## config.mk

```make
export PLATFORM = asap7
export DESIGN_NAME = alarm_set_ctrl
export DESIGN_NICKNAME = d
export VERILOG_FILES = /design/src/rtl/alarm_set_ctrl.sv
export SDC_FILE = /design/constraint.sdc
export NUM_CORES = 1
export LEC_CHECK = 0
export ABC_AREA = 1
export CORE_MARGIN = 1
export CORE_UTILIZATION = 40
export CORNER = TC
export CTS_CLUSTER_SIZE = 10
export DETAILED_ROUTE_END_ITERATION = 10
export DONT_BUFFER_PORTS = 1
export GPL_ROUTABILITY_DRIVEN = 0
export PLACE_DENSITY_LB_ADDON = 0.08
export SLEW_MARGIN = 20
export SYNTH_ARGS = -nofsm -noshare
export SYNTH_HDL_FRONTEND = slang
export SYNTH_SLANG_ARGS = --single-unit
export TNS_END_PERCENT = 100
```

## constraint.sdc

```tcl
# times in ps, capacitances in fF
create_clock -name Clock_1Sec -period 590 [get_ports Clock_1Sec]
set_input_delay 0 -clock Clock_1Sec [delete_from_list [all_inputs] [get_ports Clock_1Sec]]
set_output_delay 0 -clock Clock_1Sec [all_outputs]
set_load 3 [all_outputs]
```

## src/rtl/alarm_set_ctrl.sv

```systemverilog
// Button-driven editor for the alarm clock's time and alarm values; emits one-cycle load strobes.
// Optional snooze support is compiled in when the SNOOZE_EN macro is defined.
module alarm_set_ctrl #(
  parameter int TIMEOUT_CYC = 30,
  parameter int SNOOZE_MIN  = 5
) (
  input  logic       Clock_1Sec,
  input  logic       Reset,
  input  logic       ModeBtn,
  input  logic       EnterBtn,
  input  logic       IncBtn,
`ifdef SNOOZE_EN
  input  logic       Alarm,
  input  logic       SnoozeBtn,
`endif
  input  logic [3:0] Cur_Hours,
  input  logic [5:0] Cur_Mins,
  input  logic       Cur_AM_PM,
  output logic [5:0] SetSecs,
  output logic [5:0] SetMins,
  output logic [3:0] SetHours,
  output logic       Set_AM_PM,
  output logic       LoadTime,
  output logic [5:0] AlarmMinsIn,
  output logic [3:0] AlarmHoursIn,
  output logic       Alarm_AM_PM_In,
  output logic       LoadAlm,
  output logic       EditActive,
  output logic [1:0] EditField
);

  typedef enum logic [3:0] {
    IDLE, T_HOUR, T_MIN, T_AMPM, T_COMMIT, A_HOUR, A_MIN, A_AMPM, A_COMMIT, S_COMMIT
  } state_t;

  if (TIMEOUT_CYC < 2 || TIMEOUT_CYC > 255) begin : g_bad_timeout
    $error("TIMEOUT_CYC out of range 2..255");
  end
  if (SNOOZE_MIN < 1 || SNOOZE_MIN > 59) begin : g_bad_snooze
    $error("SNOOZE_MIN out of range 1..59");
  end

  state_t      state_q, state_d;
  logic [3:0]  hrs_q, hrs_d, al_hrs_q, al_hrs_d;
  logic [5:0]  min_q, min_d, al_min_q, al_min_d;
  logic        ampm_q, ampm_d, al_ampm_q, al_ampm_d;
  logic [7:0]  cnt_q, cnt_d;
  logic        load_time_q, load_alm_q, edit_active_q;
  logic [1:0]  edit_field_q;
  logic        any_btn;

  function automatic logic [1:0] field_of(input state_t s);
    case (s)
      T_HOUR, A_HOUR: field_of = 2'd1;
      T_MIN,  A_MIN:  field_of = 2'd2;
      T_AMPM, A_AMPM: field_of = 2'd3;
      default:        field_of = 2'd0;
    endcase
  endfunction

  assign any_btn = ModeBtn | EnterBtn | IncBtn;

`ifdef SNOOZE_EN
  logic [6:0] snz_sum;
  assign snz_sum = {1'b0, al_min_q} + 7'(SNOOZE_MIN);
`endif

  always_comb begin
    state_d   = state_q;
    hrs_d     = hrs_q;
    min_d     = min_q;
    ampm_d    = ampm_q;
    al_hrs_d  = al_hrs_q;
    al_min_d  = al_min_q;
    al_ampm_d = al_ampm_q;
    case (state_q)
      IDLE: begin
        if (ModeBtn) begin
          state_d = T_HOUR;
          hrs_d   = Cur_Hours;
          min_d   = Cur_Mins;
          ampm_d  = Cur_AM_PM;
        end
`ifdef SNOOZE_EN
        else if (SnoozeBtn && Alarm) begin
          state_d = S_COMMIT;
          if (snz_sum >= 7'd60) begin
            al_min_d = 6'(snz_sum - 7'd60);
            // 11 -> 12 crosses noon/midnight; 12 -> 1 does not
            if (al_hrs_q == 4'd11) begin
              al_hrs_d  = 4'd12;
              al_ampm_d = ~al_ampm_q;
            end else if (al_hrs_q >= 4'd12) begin
              al_hrs_d = 4'd1;
            end else begin
              al_hrs_d = al_hrs_q + 4'd1;
            end
          end else begin
            al_min_d = snz_sum[5:0];
          end
        end
`endif
      end
      T_COMMIT, A_COMMIT, S_COMMIT: state_d = IDLE;
      default: begin
        if (ModeBtn) begin
          if (state_q inside {T_HOUR, T_MIN, T_AMPM}) begin
            state_d = A_HOUR;
            hrs_d   = al_hrs_q;
            min_d   = al_min_q;
            ampm_d  = al_ampm_q;
          end else begin
            state_d = IDLE;
          end
        end else if (EnterBtn) begin
          case (state_q)
            T_HOUR:  state_d = T_MIN;
            T_MIN:   state_d = T_AMPM;
            T_AMPM:  state_d = T_COMMIT;
            A_HOUR:  state_d = A_MIN;
            A_MIN:   state_d = A_AMPM;
            default: begin
              // shadow updates on entry so LoadAlm and Alarm* line up
              state_d   = A_COMMIT;
              al_hrs_d  = hrs_q;
              al_min_d  = min_q;
              al_ampm_d = ampm_q;
            end
          endcase
        end else if (IncBtn) begin
          case (edit_field_q)
            2'd1:    hrs_d  = (hrs_q >= 4'd12) ? 4'd1 : hrs_q + 4'd1;
            2'd2:    min_d  = (min_q >= 6'd59) ? 6'd0 : min_q + 6'd1;
            default: ampm_d = ~ampm_q;
          endcase
        end else if (cnt_q == 8'(TIMEOUT_CYC - 1)) begin
          state_d = IDLE;
        end
      end
    endcase

    if (any_btn || state_d != state_q || field_of(state_q) == 2'd0) cnt_d = 8'd0;
    else                                                            cnt_d = cnt_q + 8'd1;
  end

  always_ff @(posedge Clock_1Sec or posedge Reset) begin
    if (Reset) begin
      state_q       <= IDLE;
      hrs_q         <= 4'd12;
      min_q         <= 6'd0;
      ampm_q        <= 1'b0;
      al_hrs_q      <= 4'd12;
      al_min_q      <= 6'd0;
      al_ampm_q     <= 1'b0;
      cnt_q         <= 8'd0;
      load_time_q   <= 1'b0;
      load_alm_q    <= 1'b0;
      edit_active_q <= 1'b0;
      edit_field_q  <= 2'd0;
    end else begin
      state_q       <= state_d;
      hrs_q         <= hrs_d;
      min_q         <= min_d;
      ampm_q        <= ampm_d;
      al_hrs_q      <= al_hrs_d;
      al_min_q      <= al_min_d;
      al_ampm_q     <= al_ampm_d;
      cnt_q         <= cnt_d;
      load_time_q   <= (state_d == T_COMMIT);
      load_alm_q    <= (state_d == A_COMMIT) || (state_d == S_COMMIT);
      edit_active_q <= (state_d != IDLE) && (state_d != S_COMMIT);
      edit_field_q  <= field_of(state_d);
    end
  end

  assign SetSecs        = 6'd0;
  assign SetMins        = min_q;
  assign SetHours       = hrs_q;
  assign Set_AM_PM      = ampm_q;
  assign LoadTime       = load_time_q;
  assign AlarmMinsIn    = al_min_q;
  assign AlarmHoursIn   = al_hrs_q;
  assign Alarm_AM_PM_In = al_ampm_q;
  assign LoadAlm        = load_alm_q;
  assign EditActive     = edit_active_q;
  assign EditField      = edit_field_q;

endmodule
```

== Word level (Yosys, flattened, before mapping) ==
Cells that the tools add are included.

* $add $sub $neg: 3
* $mul: 0
* Divide/modulo/power cells: 0
* $lt $le $gt $ge: 2
* Eq/ne operators: 27
* Shift operators: 0
* Multiplexer cells: 34
* Bitwise gates (word level): 7
* Reduce and logical (&&, ||, !) cells: 25

{| class="wikitable"
|+ Operators with widths
! operator !! number
|-
| two-way mux 4 bit || 12
|-
| two-way mux 6 bit || 7
|-
| == test 4 x 3 -> 1 bit (second input constant) || 8
|-
| case mux 4 bit (5 select lines) || 1
|-
| AND reduction 6 bit || 3
|-
| == test 4 x 2 -> 1 bit (second input constant) || 4
|-
| == test 4 bit (second input constant) || 4
|-
| case mux 4 bit (2 select lines) || 2
|-
| OR reduction 2 bit || 7
|-
| case mux 2 bit (3 select lines) || 2
|-
| case mux 6 bit (2 select lines) || 1
|-
| adder 8 x 1 -> 8 bit (second input constant) || 1
|-
| == test 4 x 1 -> 1 bit (second input constant) || 2
|-
| == test 8 x 5 -> 1 bit (second input constant) || 1
|-
| two-way mux 8 bit || 1
|-
| adder 6 x 1 -> 6 bit (second input constant) || 1
|-
| greater-or-equal comparator 6 bit (second input constant) || 1
|-
| two-way mux 1 bit || 6
|-
| nonzero test 2 bit || 3
|-
| NOT 1 bit || 5
|-
| OR reduction 5 bit || 1
|-
| adder 4 x 1 -> 4 bit (second input constant) || 1
|-
| greater-or-equal comparator 4 bit (second input constant) || 1
|-
| logical NOT 4 bit || 1
|-
| other kinds (18) || 22
|}

* Flip-flop bits (word level): 39
* Latch bits: 0
* Memory bits (writable): 0
* Bits in read-only memories: 0
* Input bits: 16
* Output and inout port bits: 33
* Word-level logic and storage cells: 110
* Memories kept: 0

== Depth between registers and ports, before layout ==
Gate-level depths: netlist (run 1).

* Word-level depth: 10
* Gate-level depth with buffers: 11

== Least setup slack after synthesis (run 1) ==
OpenSTA, ideal clock, no wires.

* Path type: register to register
* From: register state_q[3]
* To: register edit_field_q[0], in the netlist EditField[0]
* Arrival time: 279.6 ps
* Required time: 571.2 ps
* Setup slack: 291.6 ps
* Stages on the path, launching flop included: 12
* Period minus slack after synthesis: 298.4 ps
* Cell sequence: DFFASRHQNx1 INVx2 NOR2x1 NAND2x2 NAND2x2 INVx2 NAND3x2 NOR2x1 AO21x1 BUFx2 INVx1 AND2x2

* Longest elaborated chain between the ends: 8
* Elaborated cells on any way between the ends: 29

{| class="wikitable"
|+ Ends and longest elaborated chain
! element !! RTL line !! text
|-
| start, declared || 43 || <nowiki>state_t state_q, state_d;</nowiki>
|-
| start signal, assigned || 161 || <nowiki>state_q <= state_d;</nowiki>
|-
| == test 4 x 3 -> 1 bit (tied with other cells) || 116 || <nowiki>case (state_q)</nowiki>
|-
| case mux 4 bit (5 select lines) / two-way mux 4 bit (equally long branches) || 116, 130 ||
|-
| two-way mux 4 bit || 115 || <nowiki>end else if (EnterBtn) begin</nowiki>
|-
| two-way mux 4 bit || 106 || <nowiki>if (ModeBtn) begin</nowiki>
|-
| case mux 4 bit (2 select lines) (*) || 76 || <nowiki>case (state_q)</nowiki>
|-
| named net state_d[3] || 43 ||
|-
| == test 4 x 2 -> 1 bit (tied with other cells) || 53 || <nowiki>case (s)</nowiki>
|-
| OR reduction 2 bit || 53 ||
|-
| case mux 2 bit (3 select lines) (*) || 53 ||
|-
| end signal, assigned || 172 || <nowiki>edit_field_q <= field_of(state_d);</nowiki>
|-
| end, declared || 49 || <nowiki>logic [1:0] edit_field_q;</nowiki>
|}

The timed path passes the listed nets; every way through them passes the cells marked *.
A chain may end at the register's enable or synchronous reset.

== Final worst setup path (run 1) ==
* From: register state_q[0]
* To: register min_q[4], in the netlist SetMins[4]

* Longest elaborated chain between the ends: 4
* Elaborated cells on any way between the ends: 14

{| class="wikitable"
|+ Ends and longest elaborated chain
! element !! RTL line !! text
|-
| == test 4 x 1 -> 1 bit (tied with other cells) || 107 || <nowiki>if (state_q inside {T_HOUR, T_MIN, T_AMPM}) begin</nowiki>
|-
| nonzero test 3 bit / OR reduction 3 bit (equally long branches) || - ||
|-
| != test 3 x 1 -> 1 bit (no line) / NOT 1 bit (equally long branches) || - ||
|-
| AND reduction 6 bit (no line) || - ||
|-
| end signal, assigned || 163 || <nowiki>min_q <= min_d;</nowiki>
|-
| end, declared || 45 || <nowiki>logic [5:0] min_q, min_d, al_min_q, al_min_d;</nowiki>
|}

Parallel ways exist; a longest one is shown, timed or not.

==> results.json, run 1 <==
{
  "switching_power_uw": 213,
  "hold_path_depth": 4,
  "crit_type": "register to register",
  "n_antenna_cell": 0,
  "p_comb_share_pct": 60.3,
  "ir_drop_v": 0.00230,
  "setup_ws_ps": 227,
  "row_count": 35,
  "syn_area_per_cell_um2": 0.129,
  "gr-usage-all-layers_pct": 6.78,
  "critPathMaxFanout": 13,
  "grtUsagem4_pct": 1.95,
  "wl_um": 714,
  "use_m3_pct": 14.0,
  "via_per_inst": 5.79,
  "seqPwrFrac_pct": 29.8,
  "final_common_cell": "BUFx2",
  "die_x_um": 11.6,
  "crit_path_end_kind": "register",
  "setup_viol_count_final": 0,
  "drive_gt1_share_pct": 26.9,
  "io_buffers": 0,
  "yosysUniqueCellTypes": 34,
  "cts_max_level": 2,
  "fin_nets": 387,
  "swShare_pct": 45.7,
  "clockBufferDepth": 2,
  "io_pins": 49,
  "startpoint_type": "register",
  "firstDrtPassIters": 3,
  "clk_pin_slew_ps": 36,
  "ys_ff_latch": 39,
  "avgRoutedWirePerCell_um": 1.62,
  "cts_tree": "done",
  "synthArstFlopShare_pct": 100,
  "clk_latency_ps": 53,
  "drc_errors": 0,
  "relSlewSlack_pct": 66.3,
  "clock_sinks": 39,
  "worst_pin_slew_ps": 108,
  "start_util_pct": 41.0,
  "clkPwrFrac_pct": 9.9,
  "hold_viol_final": 0,
  "synth_ff_type": "DFFASRHQNx1",
  "yosysSeqAreaShare_pct": 39.9,
  "drv_cap": 0,
  "p_leak_uw": 0.0271,
  "period_share_pct": 61.5,
  "setup-tns-final_ps": 0,
  "crit_arrival_ps": 401,
  "totalPowerFinal_uw": 466,
  "syn_to_final_growth_pct": 19.3,
  "outcome": "completed",
  "clock_skew_ps": 4.75,
  "post-cts-setup-buffer-count": 0,
  "crit_required_ps": 628,
  "fill_cells": 541,
  "grt_pass1_vias": 2481,
  "grt_pass1_wl_um": 1180,
  "ys.warnings.count": 1,
  "rsz0062_at_grt": "false",
  "core_um2": 90.3,
  "hp-class": "input pin to register",
  "syn_inst": 287,
  "reg2reg_slack_ps": 227,
  "die_area_um2": 135,
  "slew_viol_final": 0,
  "reg2regPathDepth": 10,
  "dp_hpwl_um": 520,
  "fin_crit_ps": 363,
  "grt.busiest_layer": "M2",
  "grt_max_degree": 24,
  "ant_nets": 0,
  "dp_cells": 387,
  "root_buffer": "BUFx2",
  "die_h_um": 11.6,
  "numCtsBuffers": 5,
  "p_int_uw": 253,
  "most-common-layout-cells": "BUFx2, NOR2x1, INVx1",
  "drt-initial-drc-count": 79,
  "fmax_mhz": 2760,
  "netlist_area_um2": 37.0,
  "num_vias": 2557,
  "final_cells": 442,
  "gr-total-overflow": 0,
  "use_m2_pct": 15.3,
  "place_ws_ps": 237,
  "powerDensity_mw_per_mm2": 10600
}
==> flip-flops by register name (all words and copies together), names as in the netlist <==
name / flops
LoadTime: 1
cnt_q: 8
Alarm_AM_PM_In: 1
EditField: 2
Set_AM_PM: 1
AlarmHoursIn: 4
SetHours: 4
AlarmMinsIn: 6
state_q: 4
LoadAlm: 1
EditActive: 1
SetMins: 6
==> cell usage after synthesis (all sizes together) (3+ instances only) <==
cell | number | share of area, %
INV | 51 | 6.3
NOR2 | 49 | 12
DFFASRHQN | 39 | 40
AO21 | 29 | 6.9
NAND2 | 23 | 5.7
BUF | 15 | 3.1
OA21 | 11 | 3.0
OAI21 | 11 | 3.5
AND2 | 10 | 2.5
AOI21 | 8 | 2.5
XOR2 | 7 | 3.0
AND3 | 4 | 0.94
AOI22 | 4 | 1.6
NAND3 | 4 | 2.1
OR3 | 4 | 0.94
XNOR2 | 3 | 1.3
==> worst max-delay path, cell delays in order (launching register included) <==
cell and delay (ps):
DFFASRHQNx1 92, AND2x4 38, INVx3 10, NOR2x2 28
OA21x2 37, NOR2x1 23, AND2x2 47, OAI21x1 17
BUFx2 23, OAI21x1 11, BUFx2 19
==> worst paths after layout <==
check                                                  from                          end
worst max-delay path                   state_q[0]$_DFF_PP0_       SetMins[4]$_DFFE_PP0P_
worst min-delay path                                ModeBtn       SetMins[0]$_DFFE_PP0P_
worst max register to register         state_q[0]$_DFF_PP0_       SetMins[4]$_DFFE_PP0P_
worst min register to register  AlarmHoursIn[0]$_DFFE_PP0P_  AlarmHoursIn[0]$_DFFE_PP0P_
max in group asynchronous                             Reset       SetMins[4]$_DFFE_PP0P_
min in group asynchronous                             Reset   Alarm_AM_PM_In$_DFFE_PP0P_
==> per-stage QoR <==
| step | cell area (um2) | hold slack, ps | util, % |
|---|---|---|---|
| after CTS | 44.0 | 0.597 | 48.7 |
| after global placement | 40.0 | 9.62 | 44.2 |
| after floorplan | 38.9 | 8.51 | - |
| after global routing | 44.2 | 0.0386 | 48.9 |
| after detailed placement | 40.0 | 9.48 | 44.2 |
| final | 44.2 | 3.18 | 48.9 |
==> final cells by class <==
cell class	count	area, um2	area share [%]
Sequential cell	39	14.8	33.5
Tie cell	45	1.97	4.46
Clock buffer	8	0.787	1.78
Timing Repair Buffer	49	3.60	8.15
Inverter	51	2.33	5.28
Tap cell	70	2.04	4.62
Multi-Input combinational cell	180	18.7	42.2
==> power groups by stage <==
stage	combinational [uW]	clock, uW	sequential [uW]
finish	281	46.1	139
floorplan	241	0	135
global placement	250	0	142
global route	297	49.5	142
CTS	283	47.6	140
detailed placement	251	0	142
==> routing by layer <==
metal	vias up	wire, um
M1	1016	-
M2	1395	296
M5	0	24
M6	0	0
M3	113	341
M7	-	0
M4	33	52
==> what timing repair did <==
action | in CTS | in global routing
hold buffers | 45 | 2
resized for setup | 0 | 0
hold endpoints to repair | 67 | 2
==> kinds of logic after synthesis <==
kind of cell / synth area share, %
AO/OA/AOI/OAI: 19.8
buffers and inverters: 9.45
flip-flops: 39.9
AND/OR/NAND/NOR: 26.2
XOR/XNOR: 4.33
other: 0.236
(Power assumes the default switching activity.)
==> run 2: changes to the inputs <==
==> constraint.sdc (replaced) <==
# times in ps, capacitances in fF
create_clock -name Clock_1Sec -period 330 [get_ports Clock_1Sec]
set_input_delay 0 -clock Clock_1Sec [delete_from_list [all_inputs] [get_ports Clock_1Sec]]
set_output_delay 0 -clock Clock_1Sec [all_outputs]
set_load 3 [all_outputs]
==> run 2 against run 1 <==
Net effect: combinational power grew 87%; worst hold slack better by 1.5 ps; routed wire length rose by 0.84%; final cell count grew 1.6%; via count is 2.9% higher; critical path type unchanged; utilization rose by 0.63 points; sequential power up 74%; highest routed layer unchanged; non-clock buffer count grew 7; clock skew grew 1.4 ps; global-route usage barely moved; sequential share of layout area down 0.43 points; sequential cell count did not move.
==> results.json, run 2 (synthesis results as in run 1) <==
{
  "relSlewSlack_pct": 64.8,
  "fmax_mhz": 3200,
  "drc_errors": 0,
  "num_vias": 2630,
  "regMostFlops": "cnt_q",
  "period_share_pct": 94.7,
  "die_x_um": 11.6,
  "clock_skew_ps": 6.17,
  "clk_pin_slew_ps": 42,
  "crit_arrival_ps": 349,
  "cts_tree": "done",
  "setup_ws_ps": 17.5,
  "clk_latency_ps": 55,
  "clock_sinks": 39,
  "final_common_cell": "BUFx2",
  "worst_pin_slew_ps": 113,
  "largest_reg_flops": 8,
  "slew_viol_final": 0,
  "n_antenna_cell": 0,
  "via_per_inst": 5.86,
  "ant_nets": 0,
  "drv_cap": 0,
  "rsz0062_at_grt": "false",
  "drive_gt1_share_pct": 28.2,
  "powerDensity_mw_per_mm2": 18700,
  "dr_wl_m3_um": 350,
  "wl_m4_um": 61,
  "whs_ps": 4.71,
  "fin_nets": 394,
  "wl_um": 720,
  "grt_max_degree": 25,
  "firstDrtPassIters": 2,
  "clockBufferDepth": 2,
  "outcome": "completed",
  "place_ws_ps": 19.8,
  "numCtsBuffers": 5,
  "crit_required_ps": 367,
  "syn_to_final_growth_pct": 20.8,
  "io_buffers": 0,
  "io_pins": 49,
  "start_util_pct": 41.0,
  "p_leak_uw": 0.0281,
  "die_area_um2": 135,
  "crit_path_end_kind": "register",
  "grt_pass1_wl_um": 1190,
  "crit_start": "state_q[3]$_DFF_PP0_",
  "hp-class": "input pin to asynchronous set/reset pin",
  "most-common-layout-cells": "BUFx2, NOR2x1, INVx1",
  "dp_hpwl_um": 530,
  "grt_pass1_vias": 2497,
  "setup-tns-final_ps": 0,
  "critPathMaxFanout": 10,
  "setup_viol_count_final": 0,
  "hold_viol_final": 0,
  "gr-usage-all-layers_pct": 6.78,
  "die_h_um": 11.6,
  "cts_max_level": 2,
  "gr-total-overflow": 0,
  "drt-initial-drc-count": 27,
  "wl_m2_um": 282,
  "row_count": 35,
  "root_buffer": "BUFx2",
  "fin_crit_ps": 312,
  "r2r_start": "state_q[3]$_DFF_PP0_",
  "core_um2": 90.3,
  "ir_drop_v": 0.00514,
  "fill_cells": 516,
  "avgRoutedWirePerCell_um": 1.60,
  "crit_type": "register to register",
  "startpoint_type": "register"
}
-- run 2: cell count changes in the layout (fill, tap and decap cells not counted), sizes merged --
| cell | before | now |
|---|---|---|
| INV | 51 | 54 |
| BUF | 57 | 61 |
-- run 2: timing repair --
item	CTS	global route
resized for setup	0	1
hold buffers	47	0
setup endpoints to repair	0	4
setup buffers	0	1
hold endpoints to repair	43	0
-- run 2: layout make-up --
type / count / area, um2 / area share, %
timing repair buffer: 56 / 4.36 / 9.74
multi-input combinational: 180 / 18.7 / 41.7
clock inverter: 3 / 0.233 / 0.521
sequential: 39 / 14.8 / 33.0
tie: 45 / 1.97 / 4.40
inverter: 51 / 2.33 / 5.21
clock buffer: 5 / 0.365 / 0.815
tap: 70 / 2.04 / 4.56
-- run 2: routing by layer --
layer / part of all wire (%) / up-vias / GRT usage, %
M6: 0 / 0 / 0
M2: 39 / 1440 / 15.1
M1: - / 1030 / -
M3: 49 / 129 / 14.1
M7: 0 / - / 0
M4: 8.5 / 31 / 2.10
M5: 3.6 / 0 / 1.62
-- run 2: path summary, 6_finish.rpt --
| path | endpoint | slack [ps] | cells past startpoint |
|---|---|---|---|
| hold reg to reg | SetMins[4]$_DFFE_PP0P_ | 74 | 2 |
| min in group Clock_1Sec | cnt_q[1]$_DFF_PP0_ | 5 | 6 |
| hold / removal | cnt_q[1]$_DFF_PP0_ | 5 | 5 |
| max in group asynchronous | SetHours[2]$_DFFE_PP1P_ | 273 | 6 |
| setup / recovery | SetMins[3]$_DFFE_PP0P_ | 18 | 11 |
| setup reg to reg | SetMins[3]$_DFFE_PP0P_ | 18 | 11 |
-- run 2: power by group --
group | internal (uW) | switching, uW | total [uW]
Sequential | 192 | 49.8 | 242
Clock | 19.6 | 50.1 | 69.7
Combinational | 233 | 292 | 525
-- run 2: per-stage QoR --
stage / util [%] / std cells / total power [uW] / area, um2
floorplan: - / 330 / 672 / 38.9
global placement: 44.9 / 393 / 719 / 40.5
detailed placement: 44.9 / 393 / 717 / 40.5
CTS: 49.3 / 448 / 841 / 44.6
global route: 49.5 / 449 / 877 / 44.7
finish: 49.5 / 449 / 837 / 44.7
-- run 2: worst max-delay path: stages, from the launching register on --
cell,delay [ps]
DFFASRHQNx1,80
INVx2,23
NOR2x1,23
NAND2x2,17
NAND2x2,12
INVx2,14
NAND2x1,15
NOR2x1,16
AND2x2,42
OAI21x1,17
BUFx2,22
OAI21x1,12
==> run 3: changes to the inputs <==
--- a/config.mk
+++ b/config.mk
@@ -5,7 +5,6 @@
 export SDC_FILE = /design/constraint.sdc
 export NUM_CORES = 1
 export LEC_CHECK = 0
-export ABC_AREA = 1
 export CORE_MARGIN = 1
 export CORE_UTILIZATION = 40
 export CORNER = TC
@@ -13,7 +12,6 @@
 export DETAILED_ROUTE_END_ITERATION = 10
 export DONT_BUFFER_PORTS = 1
 export GPL_ROUTABILITY_DRIVEN = 0
-export PLACE_DENSITY_LB_ADDON = 0.08
 export SLEW_MARGIN = 20
 export SYNTH_ARGS = -nofsm -noshare
 export SYNTH_HDL_FRONTEND = slang
==> run 3 against run 2 <==
Net effect: routed wire length grew 3.8%; clock skew fell by 0.57 ps; clock-buffer cell count increased by 1; sequential cell count is the same; die area is 0.65% lower; cell area down 2.5%; synthesized cell count fell by 3.8%; worst hold slack got worse by 1.7 ps; highest routed layer unchanged; combinational power decreased by 34%; total power decreased by 23%; largest power group unchanged.
==> results.json, run 3 <==
{
  "outcome": "completed",
  "setup-tns-final_ps": 0,
  "hold_viol_final": 0,
  "synth_xor_area_share_pct": 4.88,
  "p_int_uw": 377,
  "seqPwrFrac_pct": 35.9,
  "drv_cap": 0,
  "clock_skew_ps": 5.60,
  "clock_sinks": 39,
  "top_layer_used": "M5",
  "p_leak_uw": 0.0294,
  "die_x_um": 11.6,
  "rsz0062_at_grt": "false",
  "syn_to_final_growth_pct": 18.7,
  "cts_max_level": 2,
  "io_buffers": 0,
  "clockBufferDepth": 2,
  "clkPwrFrac_pct": 10.5,
  "cts_tree": "done",
  "num_vias": 2680,
  "synth_fa_ha_area_share_pct": 0,
  "crit_path_end_kind": "register",
  "most-common-layout-cells": "BUFx2, DFFASRHQNx1, TIEHIx1, INVx1, OA21x2",
  "synth_comb_area_leader": "simple AND/OR/NAND/NOR gates",
  "relSlewSlack_pct": 66.8,
  "gr-usage-all-layers_pct": 6.87,
  "synthTopCellsByCount": "DFFASRHQNx1, INVx1, OA21x2",
  "yosysUniqueCellTypes": 31,
  "drc_errors": 0,
  "drt-initial-drc-count": 69,
  "gr-total-overflow": 0,
  "crit_arrival_ps": 360,
  "wl_m2_um": 298,
  "largest_reg_flops": 8,
  "synth_area_leaders": "DFFASRHQNx1, OA21x2, INVx1, NAND2x1, OR3x1",
  "synthArstFlopShare_pct": 100,
  "p_comb_share_pct": 53.6,
  "placed_area_um2": 39.2,
  "firstDrtPassIters": 3,
  "start_util_pct": 40.7,
  "yosysSeqAreaShare_pct": 40.2,
  "worst_pin_slew_ps": 106,
  "ys.warnings.count": 1,
  "final_common_cell": "BUFx2",
  "postLayoutCoreUtil_pct": 48.3,
  "clk_pin_slew_ps": 37,
  "powerDensity_mw_per_mm2": 14800,
  "switching_power_uw": 270,
  "via_per_inst": 6.20,
  "ys_ff_latch": 39,
  "regMostFlops": "cnt_q",
  "clk_latency_ps": 55,
  "period_share_pct": 96.8,
  "dr_wl_m3_um": 360,
  "final_area_um2": 43.6,
  "core_um2": 90.3,
  "grt_pass1_vias": 2460,
  "crit_type": "register to register",
  "io_pins": 49,
  "fmax_mhz": 3130,
  "drive_gt1_share_pct": 38.4,
  "netlist_area_um2": 36.7,
  "synth_ff_type": "DFFASRHQNx1",
  "dp_cells": 374,
  "grt_pass1_wl_um": 1200,
  "root_buffer": "BUFx2",
  "hp-class": "input pin to register",
  "row_count": 35,
  "avgRoutedWirePerCell_um": 1.73,
  "grt_max_degree": 24,
  "wl_m4_um": 64,
  "n_antenna_cell": 0,
  "syn_inst": 276,
  "startpoint_type": "register",
  "final_cells": 432,
  "swShare_pct": 41.7,
  "syn_area_per_cell_um2": 0.133,
  "synth-simple-area-share_pct": 22.3,
  "slew_viol_final": 0,
  "synth_compound_area_share_pct": 21.9,
  "synth_top_cell_area_share_pct": 40.2,
  "fin_nets": 377,
  "setup_viol_count_final": 0,
  "ant_nets": 0,
  "numCtsBuffers": 5,
  "die_area_um2": 134,
  "fin_crit_ps": 319,
  "dp_hpwl_um": 526,
  "die_h_um": 11.6,
  "ir_drop_v": 0.00497,
  "crit_required_ps": 370,
  "critPathMaxFanout": 12,
  "yosysTopAreaCell": "DFFASRHQNx1",
  "wl_um": 747
}
run 3: final timing paths:
check / start / end / slack, ps / cells past startpoint
setup / recovery: state_q[3]$_DFF_PP0_ / SetMins[4]$_DFFE_PP0P_ / 11 / 9
setup reg to reg: state_q[3]$_DFF_PP0_ / SetMins[4]$_DFFE_PP0P_ / 11 / 9
max in group asynchronous: Reset / SetMins[3]$_DFFE_PP0P_ / 292 / 5
min in group asynchronous: Reset / AlarmHoursIn[3]$_DFFE_PP1P_ / 4 / 5
hold reg to reg: cnt_q[6]$_DFF_PP0_ / cnt_q[6]$_DFF_PP0_ / 71 / 2
hold / removal: EnterBtn / cnt_q[4]$_DFF_PP0_ / 3 / 5
run 3: cells by family (layout without fill, tap and decap cells):
| logic type | count (synthesis) | in the layout |
|---|---|---|
| AOI/OAI and AO/OA | 72 | 72 |
| xor gates and xnor gates | 11 | 11 |
| buffers and inverters | 63 | 106 |
| DFF | 39 | 39 |
| other | 2 | 45 |
| and+or+nand+nor | 89 | 89 |
run 3: critical path: stages (launching register included):
cell,delay (ps)
DFFASRHQNx1,92
AND4x1,46
BUFx3,33
AO221x1,30
OAI21x1,13
BUFx2,23
NAND2x1,9
BUFx2,20
OA21x2,20
BUFx2,17
run 3: through the flow:
| stage | worst slack, ps | total power (uW) | hold slack, ps |
|---|---|---|---|
| after floorplan | 37.7 | 516 | 19.7 |
| after global placement | 26.2 | 535 | 20.2 |
| after detailed placement | 22.0 | 537 | 20.9 |
| after CTS | 3.66 | 641 | 1.12 |
| after global routing | 0.0880 | 675 | 0.532 |
| final | 10.5 | 646 | 2.98 |
run 3: cell type report:
type	instances	area (um2)
clock buffer	6	0.437
clock inverter	2	0.146
fill	510	46.7
inverter	42	1.88
multi-input combinational	172	18.0
sequential	39	14.8
tap	70	2.04
tie	45	1.97
timing repair buffer	56	4.33
run 3: power groups by stage:
stage	Clock [uW]	Combinational (uW)	Sequential [uW]
after CTS	70.7	335	236
after detailed placement	0	297	239
after global placement	0	296	239
after global routing	74.2	364	236
after floorplan	0	296	220
final	67.9	346	232
run 3: what timing repair did:
action                                  4_1_cts  5_1_grt
gates resized for setup                       0        0
setup buffers                                 0        7
endpoints found under the setup margin        0        5
endpoints found under the hold margin        44        0
hold buffers                                 43        0
run 3: metal layers:
metal	vias to the layer above	track usage, %
M5	0	1.60
M7	-	0
M1	1036	-
M3	138	13.7
M4	32	2.29
M6	0	0
M2	1474	16.0
